File: src/rtl/unidad_busqueda.sv
// Instruction-fetch stage: holds the PC, feeds the external Sumador for PC+4,
// fetches over req/ack and hands each instruction plus its PC to decode.
module unidad_busqueda #(
    parameter int unsigned      ANCHO    = 32,
    parameter logic [ANCHO-1:0] PC_RESET = '0
) (
    input  logic             clk,
    input  logic             reset,
    output logic [ANCHO-1:0] suma_A,
    output logic [ANCHO-1:0] suma_B,
    input  logic [ANCHO-1:0] suma_O,
    input  logic             salto_valido,
    input  logic [ANCHO-1:0] salto_destino,
    output logic             mem_req,
    output logic [ANCHO-1:0] mem_dir,
    input  logic             mem_ack,
    input  logic [ANCHO-1:0] mem_dato,
    output logic [ANCHO-1:0] instr,
    output logic [ANCHO-1:0] instr_pc,
    output logic             instr_valida,
    input  logic             dec_listo,
    output logic [ANCHO-1:0] cuenta_instr
);

    typedef enum logic {
        BUSCA   = 1'b0,
        ENTREGA = 1'b1
    } estado_t;

    estado_t          r_estado;
    logic [ANCHO-1:0] r_pc;
    logic [ANCHO-1:0] r_instr;
    logic [ANCHO-1:0] r_instr_pc;
    logic [ANCHO-1:0] r_cuenta;
    logic [ANCHO-1:0] w_destino;

    // Redirect targets are forced to word alignment; the low two bits are dropped.
    assign w_destino = salto_destino & ~ANCHO'(3);

    always_ff @(posedge clk) begin
        if (reset) begin
            r_estado   <= BUSCA;
            r_pc       <= PC_RESET;
            r_instr    <= '0;
            r_instr_pc <= '0;
            r_cuenta   <= '0;
        end else begin
            case (r_estado)
                BUSCA: begin
                    if (salto_valido) begin
                        r_pc <= w_destino;
                    end else if (mem_ack) begin
                        r_instr    <= mem_dato;
                        r_instr_pc <= r_pc;
                        r_pc       <= suma_O;
                        r_estado   <= ENTREGA;
                    end
                end
                ENTREGA: begin
                    // A handshake coinciding with a redirect still counts.
                    if (dec_listo) begin
                        r_cuenta <= r_cuenta + ANCHO'(1);
                    end
                    if (salto_valido) begin
                        r_pc     <= w_destino;
                        r_estado <= BUSCA;
                    end else if (dec_listo) begin
                        r_estado <= BUSCA;
                    end
                end
                default: r_estado <= BUSCA;
            endcase
        end
    end

    assign suma_A       = r_pc;
    assign suma_B       = ANCHO'(4);
    assign mem_dir      = r_pc;
    assign mem_req      = (r_estado == BUSCA) & ~reset;
    assign instr_valida = (r_estado == ENTREGA) & ~reset;
    assign instr        = r_instr;
    assign instr_pc     = r_instr_pc;
    assign cuenta_instr = r_cuenta;

endmodule

File: config.mk
export PLATFORM = asap7
export DESIGN_NAME = unidad_busqueda
export DESIGN_NICKNAME = d
export VERILOG_FILES = /design/src/rtl/unidad_busqueda.sv
export SDC_FILE = /design/constraint.sdc
export NUM_CORES = 1
export LEC_CHECK = 0
export ABC_AREA = 1
export BUFFER_PORTS_ARGS = -buffer_cell BUFx4_ASAP7_75t_R
export CORE_ASPECT_RATIO = 0.6
export CORE_UTILIZATION = 55
export CORNER = TC
export DETAILED_ROUTE_END_ITERATION = 7
export PLACE_DENSITY_LB_ADDON = 0.3
export SYNTH_ARGS = -nofsm -noshare
export SYNTH_HDL_FRONTEND = slang
export SYNTH_SLANG_ARGS = --single-unit
File: constraint.sdc
# times in ps, capacitances in fF
create_clock -name clk -period 470 [get_ports clk]
set_input_delay 70.5 -clock clk [delete_from_list [all_inputs] [get_ports clk]]
set_output_delay 70.5 -clock clk [all_outputs]
set_load 3 [all_outputs]
==> results of run 1 <==
-- placed cells by master, fill, tap and decap left out, types with 2 or more instances in the layout --
| cell type | instances |
|---|---|
| AND2x2 | 10 |
| INVx2 | 3 |
| BUFx4f | 2 |
| BUFx6f | 3 |
| NOR2x2 | 8 |
| NOR2x1 | 61 |
| DFFHQNx1 | 129 |
| INVx1 | 141 |
| NAND2x1 | 43 |
| AOI21x1 | 8 |
| BUFx10 | 20 |
| NAND2x2 | 3 |
| INVx3 | 3 |
| TIELOx1 | 31 |
| AO21x1 | 32 |
| AO22x1 | 2 |
| OA211x2 | 3 |
| BUFx4 | 261 |
| BUFx24 | 3 |
| OAI21x1 | 17 |
| AND2x4 | 2 |
| NAND3x1 | 11 |
| OA21x2 | 196 |
| BUFx3 | 8 |
| INVx6 | 3 |
| AND3x1 | 38 |
| NOR3x1 | 9 |
-- path summary, 6_finish.rpt --
| path | end | slack, ps | cells past startpoint |
|---|---|---|---|
| worst min register to register | instr_pc[27] | 68 | 2 |
| worst max register to register | instr[5] | 140 | 5 |
| worst max-delay path | instr_valida | 112 | 3 |
| worst min-delay path | instr[23] | 18 | 2 |
-- layer usage --
metal  global-route usage, %  share of wire (%)  wire length, um  vias to the layer above
M1                         -                  -                -                     2972
M6                         0                  0                0                        0
M3                      20.1                 39              932                      598
M7                         0                  0                0                        -
M4                      6.18                 15              363                      153
M2                      29.5                 41              974                     3893
M5                      3.98                4.7              111                        0
-- state kept, by name (all words and copies together), names as in the netlist --
register      cells
cuenta_instr     32
instr            32
instr_pc         32
mem_dir          32
r_estado          1
-- area by class of cell --
class | instances | share of cell area (%)
timing repair buffer | 271 | 21.8
multi-input combinational | 448 | 35.8
clock inverter | 5 | 0.413
tie | 32 | 1.10
inverter | 146 | 5.10
tap | 76 | 1.74
clock buffer | 27 | 4.56
sequential | 129 | 29.6
-- logic make-up (layout without fill, tap and decap cells) --
group / after synthesis / count (layout) / share of synthesized area, %
simple gates: 189 / 189 / 19.3
compound gates: 259 / 259 / 27.0
other cells: 2 / 32 / 0.0892
flops: 129 / 129 / 38.4
buf+inv: 260 / 449 / 15.2
-- critical path, delay by kind of cell (launching register included) --
family	cells	cell delay, ps
buffers and inverters	2	81
DFF	1	101
and+or+nand+nor	1	18
-- power by group through the flow --
stage	clock network, uW	logic (uW)	registers (uW)
3_5_place_dp	0	188	364
2_1_floorplan	0	127	363
3_3_place_gp	0	187	364
5_1_grt	420	195	354
4_1_cts	407	189	355
6_report	405	188	354
-- stage by stage --
step,instance area (um^2),util [%],total power [uW],cells
final,127,72.2,947,1134
after floorplan,99.4,-,490,869
after detailed placement,121,68.6,552,1102
after global placement,121,68.6,551,1102
after global routing,127,72.2,970,1134
after CTS,127,72.2,950,1134
==> results.md, run 1 <==
- Largest area contributor in the netlist: DFFHQNx1
- FILL cells: 938
- Worst-path cell chain: BUFx3 -> NOR2x1 -> BUFx4
- Min-Delay Path Class: primary input to register
- Worst path required time: about 400 ps
- # diodes: 0
- Area Growth Syn to Fin: 29.7%
- Tmin final: 358 ps
- DR vias: 7616
- Endpoints failing hold: 0
- Cells after Synth: 839
- Clk_skew: between 5 and 6 ps
- Synth top area cells: DFFHQNx1 38%, OA21x2 20%, BUFx2 8.3%, INVx1 6.4%, NOR2x1 5.4%
- Commonest cells in the netlist: 196 x OA21x2, 143 x INVx1, 129 x DFFHQNx1
- Switching pwr: ~230 uW
- Share of post-route cells with drive strength above 1: between 50% and 60%
- CTS HTree Levels: 4
- Worst slew margin: between 40% and 50%
- Worst hold margin: 18.1 ps
- Final setup fails: 0
- Critical Path Start: r_estado
- Worst vdd ir: 2.94 mV
- Clock network fraction of total power: 42.7%
- CTS root buf: BUFx4
- CP peak stage delay: a little over 100 ps
- Post-route antenna net violation count: 0
- Critical path arrival: 288 ps
- Starting Density: 55.7%
- Setup TNS: 0 ps
- CTS tree: done
- CTS max path bufs: 2
- Die area: 237 um^2
- Distinct cells, synth: 30
- CORE AREA: approximately 180 um^2
- Post-synth top area share: about two fifths
- Worst setup SP type: register
- Routed wire per std cell: 2.10 um
- Switching share of total power: approximately a quarter
- Row cnt: 38
- Vias per inst: ~6.7
- Worst Tran Pin Value: ~180 ps
- Port buffer count: 260
- Pwr dens: between 7000 and 8000 nW/um^2
- Max-cap violations: 0
- Top_reg_cell synth: DFFHQNx1
- HPWL after DPL: approximately 1800 um
- Nets: roughly 1100
- Clock-pin slew on the worst setup and hold paths: roughly 15 ps
- Setup ws final: approximately 110 ps
- DRT iter0 DRCs: between 100 and 150
- Crit-path max FO: 14
- Pre-Repair DR Iteration Count: 4
- Setup repair bufs after CTS: 0
- Cell Area, Synth: approximately 98 um^2
- Clock latency on the worst-skew pair: around 84 ps
- Asr flop ratio synth: 0%
- Crit share post-route: between 70% and 80%
- CTS hold repair buffers: 0
- First-pass GRT wire length: 3580 um
- Int Power: just over 700 uW
- R2R Path Start: r_estado
- Wirelength, routed: 2380 um
- RD Place Congestion: 0.561
- Proportion of synthesized chip area in sequential cells: between 30% and 40%
- Post-CTS sizing: 0
- Warnings, synthesis: 1
- Setup CP Type: register to output pin
- CP Capture Type: output pin
- GRT Total Usage: about an eighth
- Slowest stage cell, crit path: DFFHQNx1
- Syn_area_per_cell: roughly 0.12 um^2
- Reg area: approximately 38 um^2
- DRC: 0
- Max Transition Viols Final: 0
- RSZ-0062 raised after global routing: no
- CTS Buf Count: 17
- Synth Register Bits: around 130
- Hold Crit Start: mem_dato[23]
- Largest net degree at the start of global routing: 67
- Die height: 12.3 um
- Combinational share of power: between 10% and 20%
- Num Clock Sinks: approximately 130
- Top Ports: 295
- Worst slack, placed: about 140 ps
- Die width: between 15 and 20 um
- FMAX: between 2000 and 3000 MHz
- LEAKAGE: ~0.13 uW
- Seq pwr share: between 30% and 40%
- Gr ovfl total: 0
- Vias in the first global route: 6976
- Area of the multi-input gates: roughly 45 um^2
- Most numerous cell in the Yosys netlist: OA21x2
- Status: finished clean
Note: power is estimated with default switching activity, not from simulation.
==> run 2, diff against run 1 <==
- CORE_UTILIZATION: 55 -> 51
- clock period: 470 -> 330 ps (I/O delays scaled with it)
==> run 2 against run 1 <==
  * Utilization is 3.3 points lower
  * Wire length is 0.59% higher
  * Sequential power is 42% higher
  * Highest routed layer unchanged
==> results.md, run 2 (same netlist as run 1, synthesis figures left out) <==
- CTS HTree Levels: 4 (unchanged)
- Starting Density: 52.1% (-3.6 points)
- Nets: 1182 (+3.1%)
- Max Transition Viols Final: 0 (unchanged)
- DRC: 0 (unchanged)
- Status: finished clean
- Row cnt: 39 (+2.6%)
- LEAKAGE: 0.129 uW (+1.1%)
- Final setup fails: 0 (unchanged)
- Port buffer count: 260 (unchanged)
- Vias per inst: 6.58 (-2.0%)
- Worst vdd ir: 4.70 mV (+60%)
- Num Clock Sinks: 129 (unchanged)
- Commonest non-fill, non-tap cell in the layout: BUFx4
- Min-Delay Path Class: primary input to register
- Clk_skew: 6.41 ps (+0.430 ps)
- Die height: 12.7 um (+3.2%)
- Post-route antenna net violation count: 0 (unchanged)
- Setup TNS: 0 ps (unchanged)
- FILL cells: 969 (+3.3%)
- Largest net degree at the start of global routing: 67 (unchanged)
- Post-CTS sizing: 0 (unchanged)
- CTS Buf Count: 17 (unchanged)
- Die area: 254 um^2 (+6.8%)
- Area Growth Syn to Fin: 32.2%
- DR vias: 7711 (+1.2%)
- Clock latency on the worst-skew pair: 85 ps (about the same)
- RSZ-0062 raised after global routing: no
- Tmin final: 311 ps
- CTS root buf: BUFx4
- Crit share post-route: between 90% and 100%
- Die width: 19.9 um (+3.4%)
- Critical path arrival: 262 ps (-26 ps)
- Pre-Repair DR Iteration Count: 4 (unchanged)
- Wirelength, routed: 2400 um (+0.59%)
- Worst setup SP type: register
- # diodes: 0 (unchanged)
- Crit-path max FO: 22 (+8)
- RD Place Congestion: 0.574 (+2.3%)
- Share of post-route cells with drive strength above 1: 51.9% (+1.6 points)
- Pwr dens: 9860 nW/um^2 (+32%)
- GRT Total Usage: 11.4% (-0.67 points)
- HPWL after DPL: 1780 um (-2.8%)
- Worst hold margin: 12.6 ps (-5.46 ps)
- Area of the multi-input gates: 45.5 um^2 (unchanged)
- Worst Tran Pin Value: 93.1 ps (-87.1 ps)
- CTS tree: done
- CP Capture Type: output pin
- Gr ovfl total: 0 (unchanged)
- CORE AREA: 188 um^2 (+6.8%)
- Clock-pin slew on the worst setup and hold paths: 16 ps (about the same)
- Reg area: 37.6 um^2 (unchanged)
- FMAX: 3210 MHz
- DRT iter0 DRCs: 126 (+3.3%)
- Setup repair bufs after CTS: 0 (unchanged)
- Worst slew margin: 70.9% (+27 points)
- Most frequent cells in the layout: 261 x BUFx4, 196 x OA21x2, 141 x INVx1
- Routed wire per std cell: 2.04 um (-2.7%)
- Setup CP Type: register to output pin
- Worst path required time: 281 ps (-119 ps)
- Top Ports: 295 (unchanged)
- Endpoints failing hold: 0 (unchanged)
- Worst slack, placed: 56.1 ps (-86.2 ps)
- Max-cap violations: 0 (unchanged)
- Setup ws final: 19.0 ps (-92.9 ps)
- Vias in the first global route: 7189 (+3.1%)
- First-pass GRT wire length: 3670 um (+2.5%)
- CTS max path bufs: 2 (unchanged)
[run 2: power by group]
part | switching [uW] | internal, uW
sequential | 7.29 | 496
clock | 216 | 280
combinational | 129 | 148
[run 2: layout make-up]
| type | count | area share (%) |
|---|---|---|
| clock inverters | 12 | 1.22 |
| well taps | 78 | 1.76 |
| flip-flops and latches | 129 | 29.0 |
| repair buffers | 307 | 23.6 |
| clock buffers | 20 | 3.18 |
| inverters | 146 | 5.01 |
| multi-input cells | 448 | 35.1 |
| tie cells | 32 | 1.08 |
[run 2: path summary, 6_finish.rpt]
check	start	endpoint	slack, ps	cells past startpoint
worst min-delay path	dec_listo	cuenta_instr[0]	13	3
worst min register to register	mem_dir[14]	instr_pc[14]	67	2
worst max register to register	r_estado	cuenta_instr[24]	63	6
worst max-delay path	r_estado	instr_valida	19	3
[run 2: timing repair]
| item | in CTS | in global routing |
|---|---|---|
| endpoints found under the hold margin | 33 | 0 |
| hold buffers | 33 | 0 |
| setup endpoints to repair | 0 | 0 |
[run 2: critical path, cell delays in order (launching register included)]
cell and delay (ps):
DFFHQNx1 73, BUFx3 50, NOR2x1 21, BUFx4 32
[run 2: per-stage QoR]
| step | area, um^2 | util [%] | total power (uW) | instances |
|---|---|---|---|---|
| after floorplan | 99.4 | - | 698 | 869 |
| after global placement | 121 | 64.5 | 786 | 1107 |
| after detailed placement | 121 | 64.5 | 788 | 1107 |
| after CTS | 130 | 68.9 | 1280 | 1172 |
| after global routing | 130 | 68.9 | 1310 | 1172 |
| final | 130 | 68.9 | 1280 | 1172 |
[run 2: metal layers]
| layer | wire length (um) | share of wire, % | global-route usage [%] |
|---|---|---|---|
| M6 | 0 | 0 | 0 |
| M4 | 340 | 14 | 5.21 |
| M5 | 125 | 5.2 | 3.98 |
| M2 | 976 | 41 | 28.4 |
| M7 | 0 | 0 | 0 |
| M3 | 953 | 40 | 19.0 |
==> run 3, diff against run 2 <==
- BUFFER_PORTS_ARGS: -buffer_cell BUFx4_ASAP7_75t_R -> not set
- CORE_MARGIN: not set -> 1
- CORE_UTILIZATION: 51 -> 55
- DONT_BUFFER_PORTS: not set -> 1
==> run 3 against run 2 <==
  * Sequential power about the same
  * Clock power increased by 7.7%
  * Worst hold slack got worse by 8.3 ps
  * Design area decreased by 16%
  * Utilization decreased by 7.1 points
  * Critical endpoint is now mem_req
==> results.md, run 3 (same netlist as run 1, synthesis figures left out) <==
- Status: finished clean
- HPWL after DPL: 1680 um (-5.7%)
- WL M2: 834 um (-15%)
- Slowest stage cell, crit path: DFFHQNx1
- CTS Buf Count: 17 (unchanged)
- Delay-heaviest family, CP: buffers and inverters
- Worst slew margin: 65.9% (-5.0 points)
- CORE AREA: 176 um^2 (-6.4%)
- Total Power: 1240 uW (-2.8%)
- LEAKAGE: 0.0958 uW (-26%)
- Combinational share of power: 16.4% (-5.3 points)
- FILL cells: 870 (-10%)
- Commonest non-fill, non-tap cell in the layout: OA21x2
- Port buffer count: 0 (-100%)
- Most frequent cells in the layout: 196 x OA21x2, 141 x INVx1, 129 x DFFHQNx1
- Max Transition Viols Final: 0 (unchanged)
- Worst hold margin: 4.35 ps (-8.30 ps)
- Top Ports: 295 (unchanged)
- Clock network fraction of total power: 43.0% (+4.1 points)
- Row cnt: 38 (-2.6%)
- Vias per inst: 7.23 (+9.8%)
- Tmin final: 317 ps (+6.21 ps)
- CTS root buf: BUFx4
- CTS HTree Levels: 4 (unchanged)
- Setup CP Type: register to output pin
- Seq pwr share: 40.6% (+1.2 points)
- Switching share of total power: 26.4% (-1.3 points)
- Share of post-route cells with drive strength above 1: 42.3% (-9.6 points)
- Post-route antenna net violation count: 0 (unchanged)
- # diodes: 0 (unchanged)
- Reg area: 37.6 um^2 (unchanged)
- GRT Total Usage: 11.7% (+0.37 points)
- DR vias: 7140 (-7.4%)
- Wirelength, routed: 2330 um (-2.7%)
- First-pass GRT wire length: 3480 um (-5.4%)
- DRT iter0 DRCs: 182 (+44%)
- Fin util: 61.8% (-7.1 points)
- Nets: 1000 (-15%)
- Crit-path max FO: 32 (+45%)
- RD Place Congestion: 0.561 (-2.2%)
- M4 wire length: 422 um (+24%)
- Endpoints failing hold: 0 (unchanged)
- Clock latency on the worst-skew pair: 82 ps (-2 ps)
- Min-Delay Path Class: primary input to register
- Die width: 19.2 um (-3.3%)
- Starting Density: 55.7% (+3.6 points)
- Die height: 12.3 um (-3.1%)
- Worst-path cell chain: BUFx4f -> INVx1 -> NOR2x1
- Int Power: 914 uW (-1.1%)
- Area Growth Syn to Fin: 11.0%
- Worst path bufs/invs: 2 (unchanged)
- Worst setup SP type: register
- Largest net degree at the start of global routing: 49 (-27%)
- Area of the multi-input gates: 45.5 um^2 (unchanged)
- Max-cap violations: 0 (unchanged)
- CP peak stage delay: 68 ps (-5 ps)
- Non-Filler Instances: 988 (-16%)
- Crit share post-route: 96.1% (+1.9 points)
- Vias in the first global route: 6608 (-8.1%)
- Worst path required time: 281 ps (about the same)
- M3 routed WL: 925 um (-2.9%)
- Final setup fails: 0 (unchanged)
- Clock-pin slew on the worst setup and hold paths: 16 ps (about the same)
- CTS tree: done
- Clk_skew: 5.16 ps (-1.25 ps)
- Critical path arrival: 268 ps (+6 ps)
- Worst vdd ir: 3.78 mV (-19%)
- Worst Tran Pin Value: 109 ps (+16.0 ps)
- DRC: 0 (unchanged)
- Pwr dens: 11400 nW/um^2 (+16%)
- Num Clock Sinks: 129 (unchanged)
- Switching pwr: 327 uW (-7.2%)
- Routed wire per std cell: 2.36 um (+15%)
- Placed cell count: 845 (-24%)
- Pre-Repair DR Iteration Count: 3 (-1)
- FMAX: 3150 MHz (-2.0%)
- CP Capture Type: output pin
- Die area: 237 um^2 (-6.4%)
- Gr ovfl total: 0 (unchanged)
- CTS max path bufs: 2 (unchanged)
- Setup repair bufs after CTS: 0 (unchanged)
run 3: what timing repair did:
item | 4_1_cts | 5_1_grt
endpoints found under the hold margin | 73 | 12
setup endpoints to repair | 0 | 1
gates resized for setup | 0 | 2
hold buffers | 99 | 12
run 3: power groups by stage:
| stage | registers [uW] | clock network (uW) | logic (uW) |
|---|---|---|---|
| after global placement | 518 | 0 | 175 |
| after detailed placement | 518 | 0 | 177 |
| after CTS | 504 | 536 | 200 |
| after floorplan | 517 | 0 | 180 |
| final | 504 | 534 | 204 |
| after global routing | 504 | 552 | 212 |
run 3: per-layer routing:
layer  global-route usage, %  vias up  part of all wire, %
M1                         -     2680                    -
M2                      26.1     3621                   36
M3                      20.2      644                   40
M4                      7.28      195                   18
M5                      4.85        0                  6.3
M6                         0        0                    0
M7                         0        -                    0
run 3: worst reg2reg max path, stage delays in order (launching register included):
cell and delay, ps:
DFFHQNx1 67, BUFx4f 47, INVx1 36, NOR2x1 16, INVx1 14, BUFx3 34
AO21x1 39, OA21x2 21
run 3: area by class of cell:
cell class | instances | area share [%]
Clock buffer | 25 | 4.70
Tap cell | 76 | 2.04
Inverter | 146 | 5.96
Timing Repair Buffer | 125 | 8.90
Tie cell | 32 | 1.29
Clock inverter | 7 | 0.803
Sequential cell | 129 | 34.5
Multi-Input combinational cell | 448 | 41.8
run 3: per-stage QoR:
step / cell area, um^2 / setup TNS, ps / setup slack (ps)
2_1_floorplan: 99.4 / 0 / 88.6
3_3_place_gp: 94.8 / 0 / 38.4
3_5_place_dp: 94.8 / 0 / 35.3
4_1_cts: 108 / 0 / 0.0693
5_1_grt: 109 / -0.725 / -0.725
6_report: 109 / 0 / 12.7
run 3: worst paths after layout:
kind,start,to,slack [ps],cells past startpoint
setup / recovery,r_estado,mem_req,13,3
hold / removal,suma_O[25],mem_dir[25],4,3
setup reg to reg,r_estado,mem_dir[2],44,7
hold reg to reg,cuenta_instr[17],cuenta_instr[17],69,1
